This design was run with a modified .lib file in place of the original IHP SG13G2 PDK's. Gate delays, capacitances and power were changed (see the excerpt below), so these are not the results of the original IHP SG13G2. The PDK's .lef, .gds and wire RC files are unchanged.

===== src/rtl/lcd_fb_writer.sv =====
// Captures the 2 bpp pixel stream from the LCD controller, packs four pixels per byte
// and writes the bytes into a framebuffer through a small FIFO and a request/ack port.
module lcd_fb_writer #(
  parameter logic [12:0] FB_BASE    = 13'h0000,
  parameter int          LINE_BYTES = 40,
  parameter int          LINES      = 144,
  parameter int          FIFO_DEPTH = 4
) (
  input  logic        clk,
  input  logic        rst_n,
  input  logic        en,
  input  logic        hs,
  input  logic        vs,
  input  logic        cpl,
  input  logic [1:0]  pixel,
  input  logic        valid,
  output logic [12:0] fb_a,
  output logic [7:0]  fb_dout,
  output logic        fb_wr,
  input  logic        fb_ack,
  output logic        frame_done,
  output logic        overflow,
  input  logic        ovf_clr
);

  localparam int          PW     = $clog2(FIFO_DEPTH);
  localparam logic [7:0]  X_MAX  = 8'(4 * LINE_BYTES);
  localparam logic [7:0]  Y_MAX  = 8'(LINES);
  localparam logic [12:0] LINE_W = 13'(LINE_BYTES);

  typedef enum logic {IDLE, REQ} state_t;

  logic        hs_q, vs_q, cpl_q;
  logic        armed;
  logic [7:0]  x, y;
  logic [12:0] line_base;
  logic [5:0]  shift;
  logic [1:0]  cnt;
  state_t      state;

  logic [20:0] mem [FIFO_DEPTH];
  logic [PW:0] wr_ptr, rd_ptr;

  logic        vs_fall, hs_fall, cpl_rise, pix_ev;
  logic        push_req, do_push, drop, pop, empty, full;
  logic [7:0]  new_byte, flush_byte, push_data;
  logic [12:0] push_addr;
  logic [20:0] head;

  // vs takes priority over hs; a pixel coinciding with either sync edge is discarded.
  assign vs_fall  = vs_q & ~vs;
  assign hs_fall  = hs_q & ~hs & ~vs_fall;
  assign cpl_rise = ~cpl_q & cpl;
  assign pix_ev   = cpl_rise & valid & armed & (x < X_MAX) & (y < Y_MAX) & ~vs_fall & ~hs_fall;

  assign new_byte = {shift, pixel};

  always_comb begin
    flush_byte = 8'h00;
    case (cnt)
      2'd1:    flush_byte = {shift[1:0], 6'b0};
      2'd2:    flush_byte = {shift[3:0], 4'b0};
      2'd3:    flush_byte = {shift, 2'b0};
      default: flush_byte = 8'h00;
    endcase
  end

  // x counts pixels already taken on this line, so x/4 is the byte being completed.
  assign push_req  = (pix_ev && cnt == 2'd3) || (hs_fall && cnt != 2'd0);
  assign push_data = hs_fall ? flush_byte : new_byte;
  assign push_addr = line_base + {5'b0, x[7:2]};

  assign empty   = (wr_ptr == rd_ptr);
  assign full    = (wr_ptr[PW] != rd_ptr[PW]) && (wr_ptr[PW-1:0] == rd_ptr[PW-1:0]);
  assign pop     = (state == REQ) && fb_ack;
  assign do_push = push_req && (!full || pop);
  assign drop    = push_req && full && !pop;
  assign head    = mem[rd_ptr[PW-1:0]];

  always_ff @(posedge clk) begin
    if (do_push) mem[wr_ptr[PW-1:0]] <= {push_addr, push_data};
  end

  always_ff @(posedge clk or negedge rst_n) begin
    if (!rst_n) begin
      hs_q       <= 1'b1;
      vs_q       <= 1'b1;
      cpl_q      <= 1'b0;
      armed      <= 1'b0;
      x          <= 8'd0;
      y          <= 8'd0;
      line_base  <= FB_BASE;
      shift      <= 6'd0;
      cnt        <= 2'd0;
      frame_done <= 1'b0;
      overflow   <= 1'b0;
      wr_ptr     <= '0;
    end else begin
      hs_q       <= hs;
      vs_q       <= vs;
      cpl_q      <= cpl;
      frame_done <= vs_fall;
      if (vs_fall) begin
        armed     <= en;
        x         <= 8'd0;
        y         <= 8'd0;
        line_base <= FB_BASE;
        shift     <= 6'd0;
        cnt       <= 2'd0;
      end else if (hs_fall) begin
        x         <= 8'd0;
        if (y != Y_MAX) y <= y + 8'd1;
        line_base <= line_base + LINE_W;
        shift     <= 6'd0;
        cnt       <= 2'd0;
      end else if (pix_ev) begin
        x     <= x + 8'd1;
        shift <= new_byte[5:0];
        cnt   <= cnt + 2'd1;
      end
      if (do_push) wr_ptr <= wr_ptr + 1'b1;
      if (drop)
        overflow <= 1'b1;
      else if (ovf_clr)
        overflow <= 1'b0;
    end
  end

  always_ff @(posedge clk or negedge rst_n) begin
    if (!rst_n) begin
      state   <= IDLE;
      fb_wr   <= 1'b0;
      fb_a    <= 13'd0;
      fb_dout <= 8'd0;
      rd_ptr  <= '0;
    end else begin
      case (state)
        IDLE: begin
          if (!empty) begin
            fb_a    <= head[20:8];
            fb_dout <= head[7:0];
            fb_wr   <= 1'b1;
            state   <= REQ;
          end
        end
        REQ: begin
          if (fb_ack) begin
            fb_wr  <= 1'b0;
            rd_ptr <= rd_ptr + 1'b1;
            state  <= IDLE;
          end
        end
        default: state <= IDLE;
      endcase
    end
  end

endmodule


===== config.mk =====
export PLATFORM = ihp-sg13g2
export DESIGN_NAME = lcd_fb_writer
export DESIGN_NICKNAME = d
export VERILOG_FILES = /design/src/rtl/lcd_fb_writer.sv
export SDC_FILE = /design/constraint.sdc
export NUM_CORES = 1
export LEC_CHECK = 0
export BUFFER_PORTS_ARGS = -buffer_cell sg13g2_buf_2
export CORE_MARGIN = 20
export CORE_UTILIZATION = 54
export DETAILED_ROUTE_END_ITERATION = 10
export LIB_FILES = /design/modified/sg13g2_stdcell_typ_1p20V_25C.lib
export MAX_ROUTING_LAYER = Metal4
export PLACE_DENSITY = 0.77
export SLEW_MARGIN = 25
export SYNTH_ARGS = -nofsm -noshare
export SYNTH_HDL_FRONTEND = slang
export SYNTH_SLANG_ARGS = --single-unit
export TNS_END_PERCENT = 50

===== constraint.sdc =====
create_clock -name clk -period 0.91 [get_ports clk]
set_clock_uncertainty 0.2 [all_clocks]
set_input_delay 0.182 -clock clk [delete_from_list [all_inputs] [get_ports clk]]
set_output_delay 0.182 -clock clk [all_outputs]
set_load 0.005 [all_outputs]

===== ihp-sg13g2_excerpts/config.mk =====
# Some lines of ihp-sg13g2/config.mk
# A value set with ?= is a default, which the design's own settings replace.
export DONT_USE_CELLS += \
sg13g2_lgcp_1 \
sg13g2_sighold \
sg13g2_slgcp_1 \
sg13g2_dfrbp_2
export CORE_MARGIN ?= 17.5
export PLACE_DENSITY ?= 0.65
export MIN_ROUTING_LAYER    ?= Metal2
export MAX_ROUTING_LAYER    ?= Metal5

===== ihp-sg13g2_excerpts/tech.lef =====
# Some lines of ihp-sg13g2/lef/sg13g2_tech.lef
LAYER Metal2
  TYPE ROUTING ;
  DIRECTION VERTICAL ;
  PITCH 0.48 ;
  WIDTH 0.20 ;
END Metal2
LAYER Metal3
  TYPE ROUTING ;
  DIRECTION HORIZONTAL ;
  PITCH 0.42 ;
  WIDTH 0.20 ;
END Metal3
LAYER Metal4
  TYPE ROUTING ;
  DIRECTION VERTICAL ;
  PITCH 0.48 ;
  WIDTH 0.20 ;
END Metal4
LAYER Metal5
  TYPE ROUTING ;
  DIRECTION HORIZONTAL ;
  PITCH 0.42 ;
  WIDTH 0.20 ;
END Metal5
# Some lines of ihp-sg13g2/lef/sg13g2_stdcell.lef
SITE CoreSite
  CLASS CORE ;
  SIZE 0.48 BY 3.78 ;
END CoreSite

===== ihp-sg13g2_excerpts/setRC.tcl =====
# Some lines of ihp-sg13g2/setRC.tcl
# Resistance in kohm and capacitance in pF, per um of wire. Final timing uses extracted values instead.
set_layer_rc -layer Metal2 -resistance 2.53519E-03 -capacitance 1.69121E-04
set_layer_rc -layer Metal3 -resistance 1.54329E-03 -capacitance 1.82832E-04
set_layer_rc -layer Metal4 -resistance 6.31424E-04 -capacitance 1.66454E-04
set_layer_rc -layer Metal5 -resistance 6.84051E-04 -capacitance 8.57431E-05
set_wire_rc -signal -resistance 2.07259E-03 -capacitance 1.73072E-04
set_wire_rc -clock -resistance 2.48603E-03 -capacitance 1.44812E-04

===== ihp-sg13g2_excerpts/modified/cells.lib =====
/* modified .lib: these are not the original PDK's values */
/* An excerpt, not the whole library; the values are the modified ones that the flow read. Cells:
   for some kinds of gate, the type with the most instances after synthesis of the first run. It
   also covers part of the worst setup path after synthesis of the first run. Some of that path's
   arcs have their delay table, with only the index points near the path's slews and loads. Of an
   arc's conditions, only those that set its delay on the path are kept. Further tables are
   examples, with their first few index points only. Everything else is left out. */
/* /design/modified/sg13g2_stdcell_typ_1p20V_25C.lib (modified) */
library (sg13g2_stdcell_typ_1p20V_25C) {
  delay_model : table_lookup;
  capacitive_load_unit (1,pf);
  leakage_power_unit : "1pW";
  time_unit : "1ns";
  voltage_unit : "1V";
  nom_voltage : 1.2;
  power_lut_template (POWER_7x7ds1) {
    variable_1 : input_transition_time;
    variable_2 : total_output_net_capacitance;
  }
  lu_table_template (TIMING_DELAY_7x7ds1) {
    variable_1 : input_net_transition;
    variable_2 : total_output_net_capacitance;
  }
  power_lut_template (passive_POWER_7x1ds1) {
    variable_1 : input_transition_time;
  }
  cell (sg13g2_a21oi_1) {
    area : 9.072;
    cell_leakage_power : 83.5682;
    pin (Y) {
      direction : "output";
      function : "!((A1*A2)+B1)";
    }
    pin (A1) {
      direction : "input";
      capacitance : 0.00286322;
    }
    pin (A2) {
      direction : "input";
      capacitance : 0.00289702;
    }
    pin (B1) {
      direction : "input";
      capacitance : 0.00273438;
    }
  }
  cell (sg13g2_a21oi_2) {
    area : 14.5152;
    pin (Y) {
      direction : "output";
      function : "!((A1*A2)+B1)";
      timing () {
        related_pin : "A1";
        timing_sense : negative_unate;
        timing_type : combinational;
        cell_rise (TIMING_DELAY_7x7ds1) {
          index_1 ("0.0186, 0.0966");
          index_2 ("0.001, 0.0468, 0.078");
          values ( \
            "0.0260404, 0.108897, 0.164091", \
            "0.0410517, 0.128645, 0.184119" \
          );
        }
      }
    }
    pin (A1) {
      direction : "input";
      capacitance : 0.00552239;
    }
    pin (A2) {
      direction : "input";
      capacitance : 0.00577627;
    }
    pin (B1) {
      direction : "input";
      capacitance : 0.0053581;
    }
  }
  cell (sg13g2_and2_1) {
    area : 9.072;
    cell_leakage_power : 85.3182;
    pin (X) {
      direction : "output";
      function : "(A*B)";
      timing () {
        related_pin : "A";
        timing_sense : positive_unate;
        timing_type : combinational;
        cell_rise (TIMING_DELAY_7x7ds1) {
          index_1 ("0.0186, 0.0966, 0.174");
          index_2 ("0.001, 0.0234");
          values ( \
            "0.0344747, 0.0702426", \
            "0.0512133, 0.0874874", \
            "0.0621977, 0.0989014" \
          );
        }
      }
    }
    pin (A) {
      direction : "input";
      capacitance : 0.00193235;
    }
    pin (B) {
      direction : "input";
      capacitance : 0.00192745;
    }
  }
  cell (sg13g2_buf_1) {
    area : 7.2576;
    cell_leakage_power : 72.8092;
    pin (X) {
      direction : "output";
      function : "A";
      timing () {
        related_pin : "A";
        timing_sense : positive_unate;
        timing_type : combinational;
        cell_fall (TIMING_DELAY_7x7ds1) {
          index_1 ("0.0186, 0.0966");
          index_2 ("0.001, 0.0234, 0.039, 0.0648");
          values ( \
            "0.0279301, 0.0571822, 0.0756702, 0.106089", \
            "0.0453051, 0.0753321, 0.093855, 0.124298" \
          );
        }
      }
    }
    pin (A) {
      direction : "input";
      capacitance : 0.00192388;
    }
  }
  cell (sg13g2_buf_8) {
    area : 23.5872;
    pin (X) {
      direction : "output";
      function : "A";
      timing () {
        related_pin : "A";
        timing_sense : positive_unate;
        timing_type : combinational;
        cell_rise (TIMING_DELAY_7x7ds1) {
          index_1 ("0.0186, 0.0966, 0.174");
          index_2 ("0.001, 0.1872, 0.312");
          values ( \
            "0.0296113, 0.0682168, 0.0914663", \
            "0.0496496, 0.0888784, 0.112049", \
            "0.0626863, 0.102956, 0.126076" \
          );
        }
      }
    }
    pin (A) {
      direction : "input";
      capacitance : 0.00728091;
    }
  }
  cell (sg13g2_dfrbpq_1) {
    area : 48.9888;
    cell_leakage_power : 398.202;
    pin (Q) {
      direction : "output";
      function : "IQ";
      timing () {
        related_pin : "CLK";
        timing_sense : non_unate;
        timing_type : rising_edge;
        cell_rise (TIMING_DELAY_7x7ds1) {
          index_1 ("0.0186, 0.0966, 0.174");
          index_2 ("0.001, 0.0234");
          values ( \
            "0.143807, 0.203832", \
            "0.178372, 0.238926", \
            "0.201988, 0.26243" \
          );
        }
      }
    }
    pin (CLK) {
      direction : "input";
      capacitance : 0.00246502;
      internal_power () {
        rise_power (passive_POWER_7x1ds1) {
          index_1 ("0.0186, 0.0966, 0.174");
          values ( \
            "0.0129248, 0.0124728, 0.0125037" \
          );
        }
      }
    }
    pin (D) {
      direction : "input";
      capacitance : 0.00126346;
    }
    pin (RESET_B) {
      direction : "input";
      capacitance : 0.00452713;
    }
    ff (IQ,IQN) {
      clear : "RESET_B'";
      clocked_on : "CLK";
      next_state : "D";
    }
  }
  cell (sg13g2_inv_1) {
    area : 5.4432;
    cell_leakage_power : 33.3917;
    pin (Y) {
      direction : "output";
      function : "!(A)";
      timing () {
        related_pin : "A";
        timing_sense : negative_unate;
        timing_type : combinational;
        cell_rise (TIMING_DELAY_7x7ds1) {
          index_1 ("0.0186, 0.0966, 0.174");
          index_2 ("0.001, 0.0234");
          values ( \
            "0.0187139, 0.0772562", \
            "0.0362484, 0.115915", \
            "0.045008, 0.146537" \
          );
        }
      }
    }
    pin (A) {
      direction : "input";
      capacitance : 0.00324022;
    }
  }
  cell (sg13g2_mux2_1) {
    area : 18.144;
    cell_leakage_power : 108.389;
    pin (X) {
      direction : "output";
      function : "(!S*A0)+(S*A1)";
      timing () {
        related_pin : "S";
        timing_sense : negative_unate;
        timing_type : combinational;
        when : "(A0 * !A1)";
        cell_fall (TIMING_DELAY_7x7ds1) {
          index_1 ("0.0186, 0.0966");
          index_2 ("0.001, 0.0234");
          values ( \
            "0.0942528, 0.139185", \
            "0.116955, 0.161838" \
          );
        }
      }
      internal_power () {
        related_pin : "S";
        rise_power (POWER_7x7ds1) {
          index_1 ("0.0186, 0.0966, 0.174");
          index_2 ("0.001, 0.0234");
          values ( \
            "0.0117998, 0.0122946", \
            "0.0116811, 0.0121507", \
            "0.0116405, 0.0120181" \
          );
        }
      }
    }
    pin (A0) {
      direction : "input";
      capacitance : 0.0025303;
    }
    pin (A1) {
      direction : "input";
      capacitance : 0.002625;
    }
    pin (S) {
      direction : "input";
      capacitance : 0.00459578;
    }
  }
  cell (sg13g2_nand2_1) {
    area : 7.2576;
    cell_leakage_power : 50.3723;
    pin (Y) {
      direction : "output";
      function : "!(A*B)";
      timing () {
        related_pin : "A";
        timing_sense : negative_unate;
        timing_type : combinational;
        cell_rise (TIMING_DELAY_7x7ds1) {
          index_1 ("0.0186, 0.0966, 0.174");
          index_2 ("0.001, 0.0234");
          values ( \
            "0.0118134, 0.0451674", \
            "0.0227269, 0.0673468", \
            "0.0281732, 0.0849202" \
          );
        }
      }
    }
    pin (A) {
      direction : "input";
      capacitance : 0.0031168;
    }
    pin (B) {
      direction : "input";
      capacitance : 0.00321637;
    }
  }
  cell (sg13g2_nor2_1) {
    area : 7.2576;
    cell_leakage_power : 64.6803;
    pin (Y) {
      direction : "output";
      function : "!(A+B)";
    }
    pin (A) {
      direction : "input";
      capacitance : 0.00243254;
    }
    pin (B) {
      direction : "input";
      capacitance : 0.00233525;
    }
  }
  cell (sg13g2_nor2_2) {
    area : 10.8864;
    pin (Y) {
      direction : "output";
      function : "!(A+B)";
      timing () {
        related_pin : "B";
        timing_sense : negative_unate;
        timing_type : combinational;
        cell_rise (TIMING_DELAY_7x7ds1) {
          index_1 ("0.0186, 0.0966");
          index_2 ("0.001, 0.0234");
          values ( \
            "0.0229851, 0.0734947", \
            "0.0381728, 0.0985991" \
          );
        }
      }
    }
    pin (A) {
      direction : "input";
      capacitance : 0.00464266;
    }
    pin (B) {
      direction : "input";
      capacitance : 0.00448346;
    }
  }
  cell (sg13g2_o21ai_1) {
    area : 9.072;
    cell_leakage_power : 69.652;
    pin (Y) {
      direction : "output";
      function : "!((A1+A2)*B1)";
      timing () {
        related_pin : "B1";
        timing_sense : negative_unate;
        timing_type : combinational;
        when : "(!A1 * A2)";
        cell_fall (TIMING_DELAY_7x7ds1) {
          index_1 ("0.0186, 0.0966, 0.174");
          index_2 ("0.001, 0.0234");
          values ( \
            "0.0274793, 0.112879", \
            "0.0461868, 0.148415", \
            "0.0561208, 0.178792" \
          );
        }
      }
    }
    pin (A1) {
      direction : "input";
      capacitance : 0.0030344;
    }
    pin (A2) {
      direction : "input";
      capacitance : 0.00300654;
    }
    pin (B1) {
      direction : "input";
      capacitance : 0.00288867;
    }
  }
  cell (sg13g2_or2_1) {
    area : 9.072;
    cell_leakage_power : 64.3412;
    pin (X) {
      direction : "output";
      function : "(A+B)";
      timing () {
        related_pin : "A";
        timing_sense : positive_unate;
        timing_type : combinational;
        cell_fall (TIMING_DELAY_7x7ds1) {
          index_1 ("0.0186, 0.0966");
          index_2 ("0.001, 0.0234");
          values ( \
            "0.0834555, 0.141638", \
            "0.109879, 0.168802" \
          );
        }
      }
    }
    pin (A) {
      direction : "input";
      capacitance : 0.00229594;
    }
    pin (B) {
      direction : "input";
      capacitance : 0.00213632;
    }
  }
  cell (sg13g2_tiehi) {
    area : 7.2576;
    cell_leakage_power : 26.1297;
    pin (L_HI) {
      direction : "output";
      function : "1";
    }
  }
  cell (sg13g2_xor2_1) {
    area : 14.5152;
    cell_leakage_power : 79.4713;
    pin (X) {
      direction : "output";
      function : "(A^B)";
      timing () {
        related_pin : "A";
        timing_sense : non_unate;
        timing_type : combinational;
        cell_rise (TIMING_DELAY_7x7ds1) {
          index_1 ("0.0186, 0.0966");
          index_2 ("0.001, 0.0234, 0.039");
          values ( \
            "0.0340612, 0.110587, 0.162999", \
            "0.050657, 0.129785, 0.182368" \
          );
        }
      }
      internal_power () {
        related_pin : "B";
        rise_power (POWER_7x7ds1) {
          index_1 ("0.0186, 0.0966, 0.174");
          index_2 ("0.001, 0.0234, 0.039");
          values ( \
            "0.00682783, 0.00642551, 0.00621752", \
            "0.00615823, 0.00610489, 0.00597051", \
            "0.00600868, 0.00602903, 0.0059304" \
          );
        }
      }
    }
    pin (A) {
      direction : "input";
      capacitance : 0.00597508;
    }
    pin (B) {
      direction : "input";
      capacitance : 0.00534103;
    }
  }
}

(results with the modified .lib)
Cells and area after synthesis of the first run, for the excerpt's cell types --
Cells by type:
- dfrbpq_1 | number 153, area of all instances 7495.3 um2
- mux2_1 | number 107, area of all instances 1941.4 um2
- nor2_1 | number 39, area of all instances 283.0 um2
- nand2_1 | number 31, area of all instances 225.0 um2
- buf_1 | number 25, area of all instances 181.4 um2
- xor2_1 | number 21, area of all instances 304.8 um2
- o21ai_1 | number 19, area of all instances 172.4 um2
- a21oi_1 | number 11, area of all instances 99.8 um2
- inv_1 | number 9, area of all instances 49.0 um2
- buf_8 | number 8, area of all instances 188.7 um2
- and2_1 | number 7, area of all instances 63.5 um2
- a21oi_2 | number 4, area of all instances 58.1 um2
- or2_1 | number 3, area of all instances 27.2 um2
- nor2_2 | number 1, area of all instances 10.9 um2
- tiehi | number 1, area of all instances 7.3 um2
- other types (19) | number 127, area of all instances 2024.6 um2
- total | number 566, area of all instances 13132.4 um2

Cell delays on the worst setup path before layout of the first run --
No wires, ideal clock.
Launch: kind input to register, input arrival 0.1820 ns
Arc by arc:
- or2_1 | timing arc A -> X, edges fall -> fall, input transition 0.0000 ns, fanout 1, load capacitance 0.0030 pF, cell delay 0.0824 ns
- buf_4 | timing arc A -> X, edges fall -> fall, input transition 0.0252 ns, fanout 9, load capacitance 0.0267 pF, cell delay 0.0442 ns
- nor2_2 | timing arc B -> Y, edges fall -> rise, input transition 0.0187 ns, fanout 2, load capacitance 0.0064 pF, cell delay 0.0351 ns
- o21ai_1 | timing arc B1 -> Y, edges rise -> fall, input transition 0.0326 ns, fanout 1, load capacitance 0.0019 pF, cell delay 0.0344 ns
- buf_1 | timing arc A -> X, edges fall -> fall, input transition 0.0300 ns, fanout 7, load capacitance 0.0310 pF, cell delay 0.0688 ns
- a21oi_2 | timing arc A1 -> Y, edges fall -> rise, input transition 0.0543 ns, fanout 4, load capacitance 0.0241 pF, cell delay 0.0758 ns
- buf_8 | timing arc A -> X, edges rise -> rise, input transition 0.0768 ns, fanout 10, load capacitance 0.0472 pF, cell delay 0.0542 ns
- mux2_1 | timing arc S -> X, edges rise -> fall, input transition 0.0207 ns, fanout 1, load capacitance 0.0013 pF, cell delay 0.0954 ns
End of the path: arrival time 0.6723 ns, required time 0.6013 ns, slack -0.0710 ns

(results with the modified .lib)
==> results.md, run 1 <==
* Status: finished with violations
* Failing checks: max-fanout violations, negative setup slack
* Worst slew pin tran at approximately 0.15 ns
* Worst-path clk slew at ~0.010 ns
* Cell accounting for the most synthesized area: dfrbpq_1
* # DRC at 0
* Vias/cell at about 5.9
* Fin crit period at approximately 1.1 ns
* Final cycle utilization of the critical path at 1.17
* Die Y at roughly 200 um
* Global-route wire length before repair at approximately 37 mm
* Cell Rows at 40
* Mean routed wirelength per cell at between 20 and 30 um
* Post-DP HPWL at 16.1 mm
* Ys flop type: dfrbpq_1
* Cells after Synth at about 570
* DRT Pass-1 Iters at 5
* Routed wire length on Metal3 at between 9 and 10 mm
* Pleak at 297 nW
* Die X at a little under 200 um
* Avg Cell Area, Syn at 23.2 um^2
* Final Power at between 0.02 and 0.03 W
* Max-Cap Viols at 0
* Startpoint types: flip-flop
* Hold slack at roughly 0.029 ns
* Root Buffer: buf_8
* CP Class: flip-flop to flip-flop
* YS warnings at 1
* Crit path capture type: flip-flop
* GP Congestion at just under 0.6
* Nets at 870
* Synth top cells by count: 153 x dfrbpq_1, 107 x mux2_1, 39 x nor2_1, 31 x nand2_1, 25 x buf_1
* IO buf count at 34
* Worst r2r path cells at 8
* Top post-synthesis cells by area: dfrbpq_1 57%, mux2_1 15%, mux4_1 6.1%
* PwrDens at around 1500 mW/mm^2
* Fmax achieved at 0.942 GHz
* Maximum buffer depth of the clock tree at 3
* CTS tree: done
* Worst Path Arrival at 0.92 ns
* Max H-tree Level at 5
* Ant diodes at 0
* Share of cells above drive strength 1 at 0.259
* Yosys cell types at 34
* CP max FO at 7
* Pre-CTS worst setup slack at -0.202 ns
* Total gr overflow at 0
* Inserted Clock Buffers at 49
* Metal4 WL post-DR at 754 um
* Max_slew headroom at 0.941
* Metal2 wire length at between 10 and 15 mm
* Core Region at 0.0235 mm^2
* Hold Vio Cnt, Final at 0
* Number of synthesized register bits at approximately 150
* Initial antenna violation count at 0
* Setup violators final at between 100 and 150
* Synthesis-to-finish area growth at 31.1%
* Synthesized cell area at between 0.01 and 0.015 mm^2
* IO Count at 35
* Seq/Total Area, Yosys at 0.571
* Initial DRC Count at between 200 and 300
* Post-Route WL at 24.5 mm
* Setup ws final at -0.151 ns
* CP required at roughly 0.76 ns
* WHS Path Cells at 2
* Setup TNS at -11.40 ns
* Initial Util at 0.558
* Worst VDD drop at ~0.015 V
* Most frequent cell after synthesis: dfrbpq_1
* Unrepaired setup endpoints after global routing: yes
* Fill cell total of the finished layout at ~900
* Vias at approximately 5k
* Fin. max-slew vios at 0
* Max-fanout violation count at 1
* Clk sinks at between 150 and 200
* Vias in the first global route at 5464
* ANT nets after route at 0
* Worst skew pair latency at 0.17 ns
* GRT Total Usage at 0.116
* Die Area at 0.0384 mm^2
* Well Taps at 0
* Post-synth top area share at 0.571
* Final core utilization at 0.732
* Worst hold path type: flip-flop to flip-flop
* Largest net degree at the start of global routing at 17
## cells in the final DEF, fill, tap and decap left out, drive strengths merged
cell type	n
a21o	6
a21oi	15
a221oi	1
a22oi	7
and2	7
and3	3
and4	1
buf	260
dfrbpq	153
dlygate4sd3	10
inv	9
mux2	107
mux4	21
nand2	31
nand2b	9
nand3	12
nand3b	3
nand4	3
nor2	40
nor2b	2
nor3	10
nor4	5
o21ai	19
or2	3
or3	2
or4	2
tiehi	84
xnor2	19
xor2	21
## per-stage QoR
stage	area, um^2	instances
detailed placement	14600	778
global route	17200	865
finish	17200	865
floorplan	13800	649
CTS	16900	865
global placement	14600	778
## metal layers
layer   global-route usage  vias up  share of wire
Metal1                   -     2621              -
Metal3               0.120      115           0.39
Metal2               0.224     2387           0.58
Metal5                   -        -              0
Metal4             0.00195        0          0.031
## power breakdown
part / internal (W) / switching, W / total, W
registers: 0.0115 / 0.000174 / 0.0117
clock network: 0.00739 / 0.00212 / 0.00951
logic: 0.00283 / 0.00133 / 0.00416
total: 0.0217 / 0.00363 / 0.0253
## path summary, 6_finish.rpt
path	start	end	slack, ns
worst max-delay path	y[6]$_DFFE_PN0P_	mem[0][10]$_DFFE_PP_	-0.15
worst min register to register	overflow$_DFFE_PN0P_	overflow$_DFFE_PN0P_	0.03
min in group asynchronous	rst_n	cpl_q$_DFF_PN0_	0.15
worst min-delay path	overflow$_DFFE_PN0P_	overflow$_DFFE_PN0P_	0.03
max in group asynchronous	rst_n	wr_ptr[1]$_DFFE_PN0P_	0.13
worst max register to register	y[6]$_DFFE_PN0P_	mem[0][10]$_DFFE_PP_	-0.15
## registers in the layout (all words and copies together) (netlist names)
signal and cells:
armed 1, cnt 2, cpl_q 1, fb_a 13, fb_dout 8, fb_wr 1, frame_done 1, hs_q 1
line_base 10, mem 84, overflow 1, rd_ptr 3, shift 6, state 1, vs_q 1, wr_ptr 3
x 8, y 8
## critical path, cell delays in order, from the launching register on
cell      delay [ns]
dfrbpq_2        0.16
or3_1           0.14
a22oi_1         0.08
nand3_1         0.06
buf_4           0.05
a21oi_2         0.07
buf_2           0.05
buf_8           0.04
mux2_1          0.10
## cells by family after synthesis
kind of cell / synth area share
flip-flops: 0.571
AND/OR/NAND/NOR: 0.0886
multiplexers: 0.209
buffers and inverters: 0.0493
AO/OA/AOI/OAI: 0.0378
XOR/XNOR: 0.0442
other: 0.000553
## area by class of cell
cell class	instances	area, um^2	area share
multi-input combinational	349	5150	0.299
inverter	9	50.8	0.00295
timing repair buffer	213	2330	0.135
clock buffer	57	1570	0.0915
sequential	153	7510	0.436
tie	84	610	0.0354
## timing repair
item	CTS	global route
setup endpoints to repair	130	130
resized for setup	84	49
setup buffers	20	5
endpoints found under the hold margin	16	0
pin swaps	24	11
hold buffers	10	0
Power figures use the tool's default switching activity.
==> run 2, diff against run 1 <==
==> constraint.sdc (replaced) <==
create_clock -name clk -period 0.91 [get_ports clk]
set_clock_uncertainty 0.2 [all_clocks]
set_input_delay 0.273 -clock clk [delete_from_list [all_inputs] [get_ports clk]]
set_output_delay 0.273 -clock clk [all_outputs]
set_load 0.005 [all_outputs]
(results with the modified .lib)
==> run 2 against run 1 <==
  * The run still ends with max-fanout violations, negative setup slack unresolved
  * Global-route usage shrank 0.063 points
  * Maximum frequency fell by 0.82%
  * Setup slack worse by 0.0088 ns
  * Sequential share of layout area is 0.65 points lower
  * Wire length is 0.97% higher
  * Sequential cell count unchanged
  * Final cell count rose by 1.8%
  * Critical endpoint is now mem[0][3]$_DFFE_PP_
==> results.md, run 2 (same netlist as run 1, synthesis figures left out) <==
* IO buf count at 34
* Post-DP HPWL at 15.9 mm
* Mean routed wirelength per cell at 28.1 um
* Die X at around 200 um
* Vias at approximately 5.2k
* Cell Count, Final, Fillers Out at about 880
* Maximum buffer depth of the clock tree at 3
* Vias in the first global route at about 5.4k
* Max-Cap Viols at 0
* Root Buffer: buf_8
* Inserted Clock Buffers at between 40 and 50
* Dpl cell area at between 0.01 and 0.015 mm^2
* # DRC at 0
* Most frequent cells in the layout: 146 x dfrbpq_1, 107 x mux2_1, 97 x buf_1
* Worst-path clk slew at around 0.010 ns
* CP startpoint: wr_ptr[1]$_DFFE_PN0P_
* Reg2reg end: mem[0][3]$_DFFE_PP_
* CP Capture Point: mem[0][3]$_DFFE_PP_
* Final cycle utilization of the critical path at 1.18
* Failing checks: max-fanout violations, negative setup slack
* Max_slew headroom at 0.939
* Unrepaired setup endpoints after global routing: yes
* Setup violators final at 105
* Worst slew pin tran at between 0.15 and 0.2 ns
* GRT Total Usage at 0.115
* DRT Pass-1 Iters at 4
* Fin crit period at ~1.1 ns
* Gr busiest metal: Metal2
* Worst VDD drop at around 0.028 V
* Cells after DPL at roughly 800
* Max-fanout violation count at 1
* Nets at 887
* Pleak at 294 nW
* CP Class: flip-flop to flip-flop
* Design Area, Final at about 0.017 mm^2
* Metal2 Track Usage GR at 0.220
* Initial DRC Count at 244
* Die Area at 0.0384 mm^2
* Setup ws final at -0.160 ns
* Crit path capture type: flip-flop
* CP max FO at 5
* Initial antenna violation count at 0
* GR Util Metal3 at 0.120
* PwrDens at around 1500 mW/mm^2
* Die Y at around 200 um
* Max H-tree Level at 5
* CTS tree: done
* Hold Vio Cnt, Final at 0
* Worst Path Arrival at approximately 0.94 ns
* Share of cells above drive strength 1 at 0.263
* IO Count at 35
* CP required at 0.78 ns
* Synthesis-to-finish area growth at 33.1%
* Largest net degree at the start of global routing at 17
* Well Taps at 0
* Worst hold path type: primary input to flip-flop
* Commonest non-fill, non-tap cell in the layout: dfrbpq_1
* Core Region at approximately 0.024 mm^2
* Initial Util at 0.558
* Fill cell total of the finished layout at 885
* Vias/cell at 5.91
* GP Congestion at roughly 0.6
* Worst r2r path cells at 10
* Startpoint types: flip-flop
* Clk sinks at ~150
* Cell Rows at 40
* Fmax achieved at 0.934 GHz
* Fin. max-slew vios at 0
* Status: finished with violations
* Global-route wire length before repair at 37.1 mm
* ANT nets after route at 0
* Post-Route WL at 24.8 mm
* Ant diodes at 0
* Worst skew pair latency at 0.18 ns
* Metal4 GRT Util at 0.00310
* Max reg flops at 84
* Total gr overflow at 0
* R2r startpoint: wr_ptr[1]$_DFFE_PN0P_
* Setup slack, reg-to-reg at -0.16 ns
* Final Power at 0.0254 W
run 2: cell count changes in the layout (fill, tap and decap cells not counted), sizes merged:
cell         change
dlygate4sd3      -7
buf             +23
run 2: repair_timing:
action                                  in CTS  in global routing
resized for setup                           73                 64
setup buffers                               22                 28
hold buffers                                 2                  1
endpoints found under the hold margin        2                  1
endpoints found under the setup margin     118                138
pin swaps                                   22                 18
run 2: layout make-up:
cell class              count  area [um^2]  share of cell area
clock buffers              56         1570              0.0897
multi-input cells         349         5140               0.294
flip-flops and latches    153         7510               0.430
tie cells                  84          610              0.0349
repair buffers            230         2600               0.149
inverters                   9         50.8             0.00291
run 2: how the worst min path moves through the flow:
stage,start,to,slack [ns],cells past startpoint
2_1_floorplan,x[1]$_DFFE_PN0P_,x[1]$_DFFE_PN0P_,0.01,1
3_3_place_gp,overflow$_DFFE_PN0P_,overflow$_DFFE_PN0P_,0.02,2
3_5_place_dp,overflow$_DFFE_PN0P_,overflow$_DFFE_PN0P_,0.02,2
4_1_cts,pixel[1],shift[1]$_DFFE_PN0P_,0.004,3
5_1_grt,pixel[1],shift[1]$_DFFE_PN0P_,0.008,3
6_report,pixel[1],shift[1]$_DFFE_PN0P_,0.02,3
run 2: layer usage:
| metal | part of all wire | up-vias | wire length (um) |
|---|---|---|---|
| Metal5 | 0 | - | 0 |
| Metal2 | 0.58 | 2446 | 14400 |
| Metal1 | - | 2652 | - |
| Metal3 | 0.40 | 105 | 9880 |
| Metal4 | 0.021 | 0 | 525 |
run 2: where the power goes:
group	switching [W]	total, W	internal [W]
combinational	0.00134	0.00420	0.00286
sequential	0.000170	0.0117	0.0115
clock	0.00215	0.00951	0.00737
run 2: critical path, cell delays in order (launching register included):
cell and delay, ns:
dfrbpq_2 0.16, xor2_1 0.06, or4_1 0.18, buf_2 0.05
buf_1 0.04, nand2_1 0.02, a21oi_2 0.03, buf_2 0.05
buf_8 0.04, buf_1 0.04, mux2_1 0.08
run 2: stage by stage:
step / setup WS [ns] / setup TNS, ns / hold slack, ns / util
after CTS: -0.0896 / -7.13 / 0.00398 / 0.720
after floorplan: -0.151 / -13.14 / 0.0145 / -
after global routing: -0.210 / -15.70 / 0.00844 / 0.743
after detailed placement: -0.279 / -28.81 / 0.0221 / 0.623
after global placement: -0.274 / -26.96 / 0.0209 / 0.623
final: -0.160 / -11.39 / 0.0177 / 0.743
==> run 3, diff against run 2 <==
Settings changed: CTS_CLUSTER_SIZE set to 8.
Clock period 0.91 ns to 0.9 ns, I/O delays scaled along.
(results with the modified .lib)
==> run 3 against run 2 <==
  * The flow still finishes with violations (max-fanout violations, negative setup slack)
  * Die area stayed put
  * Total power grew 0.64%
  * Highest routed layer unchanged
  * Largest cell class unchanged
  * Maximum frequency grew 1.5%
  * Utilization down 0.43 points
==> results.md, run 3 (same netlist as run 1, synthesis figures left out) <==
* Status: finished with violations
* Setup TNS at -12.88 ns
* Max H-tree Level at 5
* Die Area at ~0.038 mm^2
* Nets at just under 900
* Worst hold path type: primary input to flip-flop
* Well Taps at 0
* Metal4 GRT Util at 0.00115
* Worst VDD drop at ~0.009 V
* CTS tree: done
* Worst Path Arrival at 0.91 ns
* Critical path buffer and inverter count at 3
* Gr busiest metal: Metal2
* Psw at about 0.0036 W
* Mean routed wirelength per cell at around 28 um
* Hold Vio Cnt, Final at 0
* Clk sinks at between 150 and 200
* Worst skew pair latency at 0.17 ns
* Max-fanout violation count at 1
* Synthesis-to-finish area growth at 32.3%
* ANT nets after route at 0
* Post-Route WL at around 24 mm
* Largest net degree at the start of global routing at 17
* Maximum buffer depth of the clock tree at 3
* Initial DRC Count at between 150 and 200
* Die X at just under 200 um
* GRT Total Usage at 0.116
* Slowest-stage cell, CP: dfrbpq_1
* Root Buffer: buf_8
* Max_slew headroom at 0.941
* Final Power at about 0.026 W
* CP required at 0.76 ns
* Fin crit period at between 1 and 1.5 ns
* Max-Cap Viols at 0
* Vias in the first global route at 5430
* Failing checks: max-fanout violations, negative setup slack
* CP max FO at 6
* Core Region at roughly 0.024 mm^2
* Worst slew pin tran at around 0.15 ns
* # DRC at 0
* Max stage delay on crit path at 0.15 ns
* Commonest non-fill, non-tap cell in the layout: dfrbpq_1
* Fin. max-slew vios at 0
* Total gr overflow at 0
* Combinational share of power at 0.164
* GR Util Metal3 at 0.123
* Critical path, cell by cell: or3_1 > a22oi_1 > nand3_1 > buf_4 > a21oi_2 > buf_2 > buf_8 > mux2_1
* Fill cell total of the finished layout at 855
* Power share of the clock group at 0.375
* GP Congestion at ~0.6
* Die Y at 196 um
* CP Class: flip-flop to flip-flop
* Ant diodes at 0
* Inserted Clock Buffers at 49
* Metal2 Track Usage GR at 0.222
* Fmax achieved at about 0.95 GHz
* Dpl cell area at about 0.015 mm^2
* Initial antenna violation count at 0
* Worst-path clk slew at around 0.010 ns
* Pleak at about 300 nW
* Power Internal at roughly 0.022 W
* Crit path capture type: flip-flop
* Max reg flops at 84
* DRT Pass-1 Iters at 4
* Vias at 5177
* Sequential fraction of design power at 0.462
* Setup ws final at -0.155 ns
* IO buf count at 34
* Final cycle utilization of the critical path at 1.17
* Post-DP HPWL at between 15 and 20 mm
* Unrepaired setup endpoints after global routing: yes
* IO Count at 35
* Global-route wire length before repair at 37.1 mm
* Share of cells above drive strength 1 at 0.264
* Design Area, Final at approximately 0.017 mm^2
* Setup violators final at about 120
* Most frequent cells in the layout: 151 x dfrbpq_1, 107 x mux2_1, 99 x buf_2
* Cell Rows at 40
* PwrDens at approximately 1500 mW/mm^2
* Vias/cell at around 6.0
* Switching Share at 0.142
* Delay-heaviest family, CP: simple AND/OR/NAND/NOR gates
* Startpoint types: flip-flop
* Initial Util at 0.558
run 3: cell count changes in the layout (fill, tap and decap cells not counted), sizes merged:
cell,change
buf,-11
run 3: final timing paths:
path | start | end | slack (ns) | cells after the start
worst max-delay path | y[6]$_DFFE_PN0P_ | mem[3][17]$_DFFE_PP_ | -0.15 | 8
worst min-delay path | pixel[1] | shift[1]$_DFFE_PN0P_ | 0.02 | 3
worst max register to register | y[6]$_DFFE_PN0P_ | mem[3][17]$_DFFE_PP_ | -0.15 | 8
worst min register to register | overflow$_DFFE_PN0P_ | overflow$_DFFE_PN0P_ | 0.03 | 2
max in group asynchronous | rst_n | wr_ptr[2]$_DFFE_PN0P_ | 0.25 | 3
min in group asynchronous | rst_n | shift[0]$_DFFE_PN0P_ | 0.12 | 2
run 3: through the flow:
| stage | cells | utilization | setup WS (ns) | hold slack [ns] |
|---|---|---|---|---|
| floorplan | 649 | - | -0.158 | 0.0145 |
| global placement | 779 | 0.623 | -0.284 | 0.0211 |
| detailed placement | 779 | 0.623 | -0.294 | 0.0235 |
| CTS | 860 | 0.725 | -0.117 | 0.00177 |
| global route | 870 | 0.739 | -0.199 | 0.00314 |
| finish | 870 | 0.739 | -0.155 | 0.0170 |
run 3: layout make-up:
cell class / instances / area, um^2 / share of cell area
clock buffers: 56 / 1570 / 0.0902
inverters: 9 / 49.0 / 0.00282
multi-input cells: 349 / 5160 / 0.297
flip-flops and latches: 153 / 7500 / 0.432
tie cells: 84 / 610 / 0.0351
repair buffers: 219 / 2490 / 0.143
run 3: per-layer routing:
layer	wire (um)	part of all wire
Metal2	14000	0.57
Metal3	9680	0.40
Metal4	822	0.034
Metal5	0	0
run 3: worst reg2reg max path: stages (launching register included):
cell      delay [ns]
dfrbpq_1        0.15
or3_1           0.14
a22oi_1         0.07
nand3_1         0.06
buf_4           0.05
a21oi_2         0.06
buf_2           0.06
buf_8           0.04
mux2_1          0.11
run 3: repair_timing:
| item | in CTS | in global routing |
|---|---|---|
| setup endpoints to repair | 133 | 132 |
| hold endpoints to repair | 3 | 0 |
| resized for setup | 86 | 54 |
| hold buffers | 3 | 0 |
| pin swaps | 22 | 23 |
| setup buffers | 23 | 21 |
run 3: power groups by stage:
stage                     clock [W]  sequential (W)  combinational [W]
after floorplan                   0          0.0117            0.00293
after global placement            0          0.0118            0.00363
after detailed placement          0          0.0118            0.00369
after CTS                   0.00958          0.0118            0.00388
after global routing        0.00992          0.0118            0.00437
final                       0.00957          0.0118            0.00418
